**src/rtl/mdu_iter.sv**
```systemverilog
// Iterative multiply/divide unit with HI/LO registers: shift-add multiply and
// restoring divide, one bit per cycle, with a final sign-correction cycle.
module mdu_iter #(
  parameter int WIDTH = 32,
  parameter int CW    = $clog2(WIDTH)
) (
  input  logic             clk,
  input  logic             reset,
  input  logic             start,
  input  logic [5:0]       funct,
  input  logic [WIDTH-1:0] a,
  input  logic [WIDTH-1:0] b,
  output logic             busy,
  output logic             done,
  output logic [WIDTH-1:0] hi,
  output logic [WIDTH-1:0] lo,
  output logic [WIDTH-1:0] result
);

  localparam logic [5:0] F_MFHI = 6'b010000;
  localparam logic [5:0] F_MTHI = 6'b010001;
  localparam logic [5:0] F_MFLO = 6'b010010;
  localparam logic [5:0] F_MTLO = 6'b010011;

  typedef enum logic [1:0] {S_IDLE, S_CALC, S_FIX} state_t;

  state_t             r_state, w_state_next;
  logic [CW-1:0]      r_cnt;
  logic [2*WIDTH-1:0] r_acc;
  logic [WIDTH-1:0]   r_opnd;
  logic               r_is_div, r_sign_q, r_sign_r, r_dz, r_done;
  logic [WIDTH-1:0]   r_hi, r_lo;

  // MULT/MULTU/DIV/DIVU share the 0110xx prefix; bit0 selects unsigned, bit1 divide.
  logic             w_iter, w_signed, w_div;
  logic             w_neg_a, w_neg_b;
  logic [WIDTH-1:0] w_mag_a, w_mag_b;

  assign w_iter   = (funct[5:2] == 4'b0110);
  assign w_signed = ~funct[0];
  assign w_div    = funct[1];
  assign w_neg_a  = w_signed & a[WIDTH-1];
  assign w_neg_b  = w_signed & b[WIDTH-1];
  assign w_mag_a  = w_neg_a ? -a : a;
  assign w_mag_b  = w_neg_b ? -b : b;

  logic [WIDTH:0]     w_mul_sum;
  logic [2*WIDTH-1:0] w_mul_acc;
  logic [WIDTH:0]     w_trial;
  logic               w_qbit;
  logic [WIDTH-1:0]   w_rem;
  logic [2*WIDTH-1:0] w_div_acc;

  assign w_mul_sum = {1'b0, r_acc[2*WIDTH-1:WIDTH]} + (r_acc[0] ? {1'b0, r_opnd} : '0);
  assign w_mul_acc = {w_mul_sum, r_acc[WIDTH-1:1]};

  // Trial subtract of the shifted partial remainder; no borrow means quotient bit 1.
  assign w_trial   = r_acc[2*WIDTH-1:WIDTH-1] - {1'b0, r_opnd};
  assign w_qbit    = ~w_trial[WIDTH];
  assign w_rem     = w_qbit ? w_trial[WIDTH-1:0] : r_acc[2*WIDTH-2:WIDTH-1];
  assign w_div_acc = {w_rem, r_acc[WIDTH-2:0], w_qbit};

  logic [2*WIDTH-1:0] w_prod;
  logic [WIDTH-1:0]   w_quot, w_remf;

  assign w_prod = r_sign_q ? -r_acc : r_acc;
  assign w_quot = r_dz ? '1 : (r_sign_q ? -r_acc[WIDTH-1:0] : r_acc[WIDTH-1:0]);
  assign w_remf = r_sign_r ? -r_acc[2*WIDTH-1:WIDTH] : r_acc[2*WIDTH-1:WIDTH];

  always_comb begin
    w_state_next = r_state;
    case (r_state)
      S_IDLE:  if (start && w_iter) w_state_next = S_CALC;
      S_CALC:  if (r_cnt == '0) w_state_next = S_FIX;
      S_FIX:   w_state_next = S_IDLE;
      default: w_state_next = S_IDLE;
    endcase
  end

  always_ff @(posedge clk or negedge reset) begin
    if (!reset) begin
      r_state <= S_IDLE;
    end else begin
      r_state <= w_state_next;
    end
  end

  always_ff @(posedge clk or negedge reset) begin
    if (!reset) begin
      r_cnt    <= '0;
      r_acc    <= '0;
      r_opnd   <= '0;
      r_is_div <= 1'b0;
      r_sign_q <= 1'b0;
      r_sign_r <= 1'b0;
      r_dz     <= 1'b0;
      r_hi     <= '0;
      r_lo     <= '0;
      r_done   <= 1'b0;
    end else begin
      r_done <= (r_state == S_FIX);
      case (r_state)
        S_IDLE: begin
          if (start && w_iter) begin
            r_cnt    <= CW'(WIDTH - 1);
            r_is_div <= w_div;
            r_sign_q <= w_neg_a ^ w_neg_b;
            r_sign_r <= w_neg_a;
            r_dz     <= w_div && (b == '0);
            r_opnd   <= w_div ? w_mag_b : w_mag_a;
            r_acc    <= {{WIDTH{1'b0}}, (w_div ? w_mag_a : w_mag_b)};
          end else if (start && funct == F_MTHI) begin
            r_hi <= a;
          end else if (start && funct == F_MTLO) begin
            r_lo <= a;
          end
        end
        S_CALC: begin
          r_acc <= r_is_div ? w_div_acc : w_mul_acc;
          r_cnt <= r_cnt - CW'(1);
        end
        S_FIX: begin
          if (r_is_div) begin
            r_hi <= w_remf;
            r_lo <= w_quot;
          end else begin
            {r_hi, r_lo} <= w_prod;
          end
        end
        default: ;
      endcase
    end
  end

  always_comb begin
    result = '0;
    if (funct == F_MFHI)      result = r_hi;
    else if (funct == F_MFLO) result = r_lo;
  end

  assign busy = (r_state != S_IDLE);
  assign done = r_done;
  assign hi   = r_hi;
  assign lo   = r_lo;

endmodule
```
**config.mk**
```make
export PLATFORM = ihp-sg13g2
export DESIGN_NAME = mdu_iter
export DESIGN_NICKNAME = d
export VERILOG_FILES = /design/src/rtl/mdu_iter.sv
export SDC_FILE = /design/constraint.sdc
export NUM_CORES = 1
export LEC_CHECK = 0
export BUFFER_PORTS_ARGS = -buffer_cell sg13g2_buf_2
export CORE_MARGIN = 20
export CORE_UTILIZATION = 40
export CTS_CLUSTER_SIZE = 4
export DETAILED_ROUTE_END_ITERATION = 10
export PLACE_DENSITY = 0.58
export SLEW_MARGIN = 5
export SYNTH_ARGS = -nofsm -noshare
export SYNTH_HDL_FRONTEND = slang
export SYNTH_SLANG_ARGS = --single-unit
```
**constraint.sdc**
```tcl
create_clock -name clk -period 4.34 [get_ports clk]
set_input_delay 0.651 -clock clk [delete_from_list [all_inputs] [get_ports clk]]
set_output_delay 0.651 -clock clk [all_outputs]
set_load 0.005 [all_outputs]
```
==> out/metrics.cfg, run 1 <==
[power_and_ir_drop]
vdd_drop_max_mv = 3.75
power_density_nw_per_um2 = 265
leakage_uw = 2.77

[sta]
skew_ps = 11.1
worst_slack_ps = 905
whs_ps = 279
finalSetupViolCount = 0
period_minus_slack_ps = 3430
fmax_ghz = 0.291
hold_viol = 0
rsz0062_at_grt = false
fanout_violations = 1
tns_ps = 0
fin_crit_sh = 0.791
worst_pin_slew_ps = 577
slew_violations = 0
slew_headroom = 0.770

[yosys]
synth_nets = 2507
yosys_warnings = 1
synth_flop_cell = dfrbpq_1
synth_seq_area_share = 0.278
synth_top_area_frac = 0.278
netlist_area_um2 = 30300
ys_seq_elements = 172
yosys.area.top_type = dfrbpq_1
synth.area.top_cells = dfrbpq_1 28%, o21ai_1 8.8%, xnor2_1 7.3%
synth_cells = 2434
syn_avg_cell_area_um2 = 12.4
yosysUniqueCellTypes = 34

[setup_path]
cpLargestDelayFamily = simple AND/OR/NAND/NOR gates
crit_path_max_fanout = 8
crit_path_end_kind = flop
slowest_delay_ps = 300
cp.required_ps = 4600
worst-r2r-cell-count = 17
worstSetupPathType = reg2reg
cp_slowest_cell = nand4_1
rr_startpoint = r_acc[2]
cp.arrival_ps = 3690
startpoint = r_acc[2]
crit_cells = 17
setup.worst_path.end = hi[4]
reg2reg_slack_ps = 910
start_kind = flop
worstReg2RegEnd = hi[4]
cp_num_buf_inv = 3
crit_chain = nor4_2, nand3_1, or4_1, or4_1, nor4_2, nand4_1, nor3_2, nand2b_1, or4_1, o21ai_1, buf_1, buf_1, buf_1, a21oi_1, xnor2_1, nand2_1, o21ai_1

[clocking]
cts_hold_buf = 0
cts-root-buf = buf_8
cts_resized = 0
cts_tree = done
clk-insertion-delay-late_ps = 390
cts.sinks = 172
numCtsBuffers = 49
cts_max_level = 5
clkTransAtPathRegs_ps = 30
clk_path_buf_depth = 3
post-cts-setup-buffer-count = 0

[cells_and_area]
n_antenna_cell = 0
n_fill_cell = 4774
final_nets = 2660
area_delta_synth_final_pct = 7.85
drive_gt1_frac = 0.0909
finish.utilization = 0.437

[detailed_routing]
postRouteAntennaNets = 0
avgViaCountPerCell = 6.80
firstDrtPassIters = 5
drc_errors = 0
drt_iter0_markers = 1209
routed-via-count = 17600
wl_um = 85000
wl_per_cell_um = 32.7

[global_routing]
grt-ovfl-total = 0
grt_pass1_wl_um = 127000
gr-usage-all-layers = 0.111
antenna_found_initial = 0
grt_pass1_vias = 17200
grt_max_degree = 17

[floorplanning]
fp.dieH_um = 315
die_area_um2 = 99300
rows = 72
die_w_um = 315
coreArea_um2 = 74700
start_util = 0.405
io_pins = 171
n_tap_cell = 0

[outcome]
status = finished, violations left
violations = max-fanout violations

[placed_design]
dp_slack_ps = 946
hpwl_um = 69700
place_congestion = 0.554
portBuffers = 170

[job]
maxCapViolCount = 0

[hold_path]
hp-class = reg2reg

[cells by family (layout without fill, tap and decap cells)]
family | Yosys count | in the layout | synth area share
AO/OA/AOI/OAI | 659 | 659 | 0.215
XOR/XNOR | 222 | 222 | 0.106
buffers and inverters | 397 | 560 | 0.0986
flip-flops | 172 | 172 | 0.278
multiplexers | 71 | 71 | 0.0425
AND/OR/NAND/NOR | 913 | 913 | 0.259
[synthesized netlist by cell type, drive strengths merged (49+ instances only)]
cell type and instances:
nor2b 53, a21oi 200, nand2b 87, a221oi 49, buf 318, xor2 70, and2 61, xnor2 152
nand3 58, nor2 225, o21ai 293, mux2 71, inv 79, a22oi 84, dfrbpq 172, nand2 239
nor3 65
[power by group]
| part | switching (uW) | internal, uW | total, uW |
|---|---|---|---|
| Clock | 579 | 1100 | 1690 |
| Sequential | 378 | 2690 | 3060 |
| Combinational | 2370 | 1520 | 3900 |
| Total | 3330 | 5320 | 8650 |
[placed cells by master, fill, tap and decap left out, types with 61 or more instances in the layout]
master,instances
o21ai_1,293
buf_1,249
nand2_1,238
nor2_1,224
a21oi_1,200
dfrbpq_1,172
buf_2,171
xnor2_1,152
inv_1,88
nand2b_1,85
a22oi_1,84
mux2_1,71
xor2_1,70
nor3_1,64
and2_1,61
[state kept, by name, summed over array words and instances, names as in the netlist]
register	count
done	1
hi	32
lo	32
r_acc	64
r_cnt	5
r_dz	1
r_is_div	1
r_opnd	32
r_sign_q	1
r_sign_r	1
r_state	2
[per-layer routing]
| layer | wire length [um] | part of all wire | track usage |
|---|---|---|---|
| Metal2 | 42200 | 0.50 | 0.269 |
| Metal3 | 38800 | 0.46 | 0.181 |
| Metal4 | 4090 | 0.048 | 0.00211 |
| Metal5 | 12 | 0.00014 | 0 |
[worst min path at each step]
stage	start	to	slack, ps	depth (start not counted)
floorplan	r_cnt[4]	r_state[1]	250	1
global placement	r_cnt[4]	r_state[1]	260	1
detailed placement	r_cnt[4]	r_state[1]	260	1
CTS	r_cnt[4]	r_state[1]	280	1
global route	r_cnt[4]	r_state[1]	300	1
finish	r_cnt[4]	r_state[1]	280	1
[per-stage QoR]
stage	area, um2	std cells	total power, uW
4_1_cts	32700	2597	8600
3_5_place_dp	31100	2536	6900
5_1_grt	32700	2597	9170
2_1_floorplan	30300	2434	5930
6_report	32700	2597	8650
3_3_place_gp	31100	2536	6850
[area by class of cell]
| class | count | area, um2 | share of cell area |
|---|---|---|---|
| multi-input cells | 1865 | 18900 | 0.578 |
| flip-flops and latches | 172 | 8430 | 0.258 |
| repair buffers | 420 | 3360 | 0.103 |
| clock buffers | 49 | 1500 | 0.0460 |
| inverters | 79 | 435 | 0.0133 |
| clock inverters | 12 | 65.3 | 0.00200 |
Power figures use the tool's default switching activity.
==> run 2, diff against run 1 <==
--- a/config.mk
+++ b/config.mk
@@ -5,12 +5,13 @@
 export SDC_FILE = /design/constraint.sdc
 export NUM_CORES = 1
 export LEC_CHECK = 0
+export ABC_AREA = 1
 export BUFFER_PORTS_ARGS = -buffer_cell sg13g2_buf_2
 export CORE_MARGIN = 20
 export CORE_UTILIZATION = 40
 export CTS_CLUSTER_SIZE = 4
 export DETAILED_ROUTE_END_ITERATION = 10
-export PLACE_DENSITY = 0.58
+export PLACE_DENSITY = 0.59
 export SLEW_MARGIN = 5
 export SYNTH_ARGS = -nofsm -noshare
 export SYNTH_HDL_FRONTEND = slang
==> constraint.sdc (replaced) <==
create_clock -name clk -period 3.3 [get_ports clk]
set_input_delay 0.495 -clock clk [delete_from_list [all_inputs] [get_ports clk]]
set_output_delay 0.495 -clock clk [all_outputs]
set_load 0.005 [all_outputs]
==> run 2 against run 1 <==
Against the previous run:
- the flow finishes with violations (max-fanout violations, negative setup slack)
- non-clock buffer count grew 268
- hold slack better by 12 ps
- core utilization up 6.9 points
- final area increased by 0.48%
- critical path depth increased by 28
- critical path type unchanged
==> out/metrics.cfg, run 2 <==
[outcome]
status = finished, violations left
violations = max-fanout violations, negative setup slack

[placed_design]
portBuffers = 170  ; unchanged
hpwl_um = 66700  ; -4.3%
place_congestion = 0.585  ; +5.6%
dpl-instance-area_um2 = 29800  ; -4.0%
place_inst = 2691  ; +6.1%

[floorplanning]
coreArea_um2 = 64800  ; -13%
fp.dieH_um = 296  ; -5.9%
start_util = 0.406  ; +0.000622
rows = 67  ; -6.9%
die_w_um = 296  ; -5.9%
n_tap_cell = 0  ; unchanged
io_pins = 171  ; unchanged
die_area_um2 = 87900  ; -12%

[power_and_ir_drop]
p_int_uw = 7540  ; +42%
vdd_drop_max_mv = 12.8  ; +240%
power_frac_comb = 0.478  ; +0.027
power_density_nw_per_um2 = 376  ; +42%
netSwitchingPower_uw = 4790  ; +44%
switching_share = 0.388  ; +0.00322
pwr-share-clk = 0.178  ; -0.017
pwr-share-seq = 0.344  ; -0.010
leakage_uw = 2.16  ; -22%

[clocking]
cts_max_level = 5  ; unchanged
clkTransAtPathRegs_ps = 30  ; about the same
cts.sinks = 172  ; unchanged
numCtsBuffers = 49  ; unchanged
clk_path_buf_depth = 3  ; unchanged
cts-root-buf = buf_8
clk-insertion-delay-late_ps = 380  ; about the same
cts_tree = done

[yosys]
synth.area.top_cells = dfrbpq_1 32%, nand2_1 12%, o21ai_1 8.9%
yosysMostFrequentCell = nand2_1
synth_nets = 2343  ; -6.5%
synth_seq_area_share = 0.320  ; +0.0422
synth_flop_cell = dfrbpq_1
synth_common_cells = 430 x nand2_1, 257 x o21ai_1, 247 x inv_1
ys_seq_elements = 172  ; unchanged
yosys.area.top_type = dfrbpq_1
synth_cells = 2270  ; -6.7%
yosys_warnings = 1  ; unchanged
yosysUniqueCellTypes = 35  ; +2.9%
netlist_area_um2 = 26300  ; -13%
syn_avg_cell_area_um2 = 11.6  ; -6.9%
synth_top_area_frac = 0.320  ; +0.0422

[detailed_routing]
drt_iter0_markers = 1317  ; +8.9%
postRouteAntennaNets = 0  ; unchanged
wl_per_cell_um = 29.1  ; -11%
avgViaCountPerCell = 6.22  ; -8.5%
firstDrtPassIters = 5  ; unchanged
drc_errors = 0  ; unchanged
wl_um = 83100  ; -2.3%
routed-via-count = 17800  ; +0.64%

[setup_path]
worstSetupPathType = reg2reg
crit_path_max_fanout = 4  ; -4
slowest_delay_ps = 240  ; -60 ps
cp_common_cell = nor2_2
cp_slowest_cell = dfrbpq_2
start_kind = flop
startpoint = r_acc[0]
cp.required_ps = 3550  ; -1050 ps
crit_path_end_kind = flop
cp.arrival_ps = 4270  ; +580 ps
rr_startpoint = r_acc[0]

[hold_path]
hp-class = reg2reg
hp-start = r_cnt[4]

[global_routing]
antenna_found_initial = 0  ; unchanged
gr-usage-all-layers = 0.120  ; +0.00958
grt_pass1_wl_um = 123000  ; -3.1%
grt_pass1_vias = 17000  ; -1.2%
grt-ovfl-total = 0  ; unchanged
grt_max_degree = 17  ; unchanged

[sta]
skew_ps = 11.5  ; +0.412 ps
fmax_ghz = 0.248  ; -15%
finalSetupViolCount = 46  ; +46
fin_crit_sh = 1.22  ; +0.429
slew_headroom = 0.789  ; +0.0192
hold_viol = 0  ; unchanged
worst_pin_slew_ps = 529  ; -48.2 ps
slew_violations = 0  ; unchanged
worst_slack_ps = -728  ; -1630 ps
period_minus_slack_ps = 4030  ; +594 ps
fanout_violations = 1  ; unchanged
rsz0062_at_grt = true

[cells_and_area]
stdcell_area_um2 = 32800  ; +0.48%
largest_reg_flops = 64  ; unchanged
mostFrequentLayoutCells = 473 x buf_1, 373 x nand2_1, 257 x o21ai_1
mostFrequentLayoutCell = buf_1
area_delta_synth_final_pct = 24.8
largest_register = r_acc
drive_gt1_frac = 0.152  ; +0.0611
n_antenna_cell = 0  ; unchanged
layout.cells.non_filler = 2855  ; +9.9%
final_nets = 2918  ; +9.7%
finish.utilization = 0.507  ; +0.0694

[job]
maxCapViolCount = 0  ; unchanged

## run 2: changes by cell type after synthesis, moves of 44 or more
cell and delta:
and2_1 -54, xor2_1 -52, a221oi_1 -44, inv_1 +171
nand2_1 +192, nand3_1 +67, buf_1 -108, mux2_1 -71
xnor2_1 -53
## run 2: area by class of cell
| type | instances | area, um2 |
|---|---|---|
| Clock buffer | 49 | 1500 |
| Inverter | 260 | 1530 |
| Clock inverter | 12 | 65.3 |
| Sequential cell | 172 | 8430 |
| Fill cell | 3995 | 32000 |
| Multi-Input combinational cell | 1674 | 15600 |
| Timing Repair Buffer | 688 | 5740 |
## run 2: final timing paths
| check | cells after the start | to | slack [ps] |
|---|---|---|---|
| worst max register to register | 45 | hi[25] | -730 |
| worst max-delay path | 45 | hi[25] | -730 |
| min in group asynchronous | 1 | hi[1] | 380 |
| worst min register to register | 1 | r_state[1] | 290 |
| worst min-delay path | 1 | r_state[1] | 290 |
| max in group asynchronous | 4 | r_acc[56] | 2090 |
## run 2: metal layers
metal / routed length [um] / global-route usage / vias up
Metal1: - / - / 8736
Metal2: 41400 / 0.296 / 8317
Metal3: 36400 / 0.190 / 699
Metal4: 5290 / 0.00622 / 10
Metal5: 55 / 0 / -
## run 2: power groups by stage
stage | logic [uW] | registers (uW) | clock network [uW]
detailed placement | 5380 | 4240 | 0
CTS | 5480 | 4220 | 2190
floorplan | 3610 | 3970 | 0
global route | 6510 | 4300 | 2280
finish | 5900 | 4240 | 2190
global placement | 5310 | 4230 | 0
## run 2: cells by family after synthesis
logic type	Yosys count	share of synthesized area
compound gates	570	0.208
xor+xnor	117	0.0646
simple gates	987	0.304
buf+inv	424	0.103
flops	172	0.320
## run 2: metrics by stage
| step | setup slack (ps) | TNS [ps] | hold WS [ps] | total power, uW |
|---|---|---|---|---|
| after floorplan | -0.759 | -0.759 | 257 | 7580 |
| after global placement | -501 | -12460 | 277 | 9540 |
| after detailed placement | -457 | -15590 | 270 | 9620 |
| after CTS | -384 | -11150 | 287 | 11900 |
| after global routing | -974 | -38660 | 300 | 13100 |
| final | -728 | -20450 | 291 | 12300 |
## run 2: critical path: cells and delay by family, from the launching register on
kind	cells	cell delay, ps
and+or+nand+nor	25	2190
buffers and inverters	14	850
DFF	1	240
xor gates and xnor gates	1	110
AOI/OAI and AO/OA	5	540
## run 2: what timing repair did
action	in CTS	in global routing
setup buffers	130	56
pin swaps	13	89
hold buffers	0	0
gates resized for setup	21	132
setup endpoints to repair	71	91
endpoints found under the hold margin	0	0
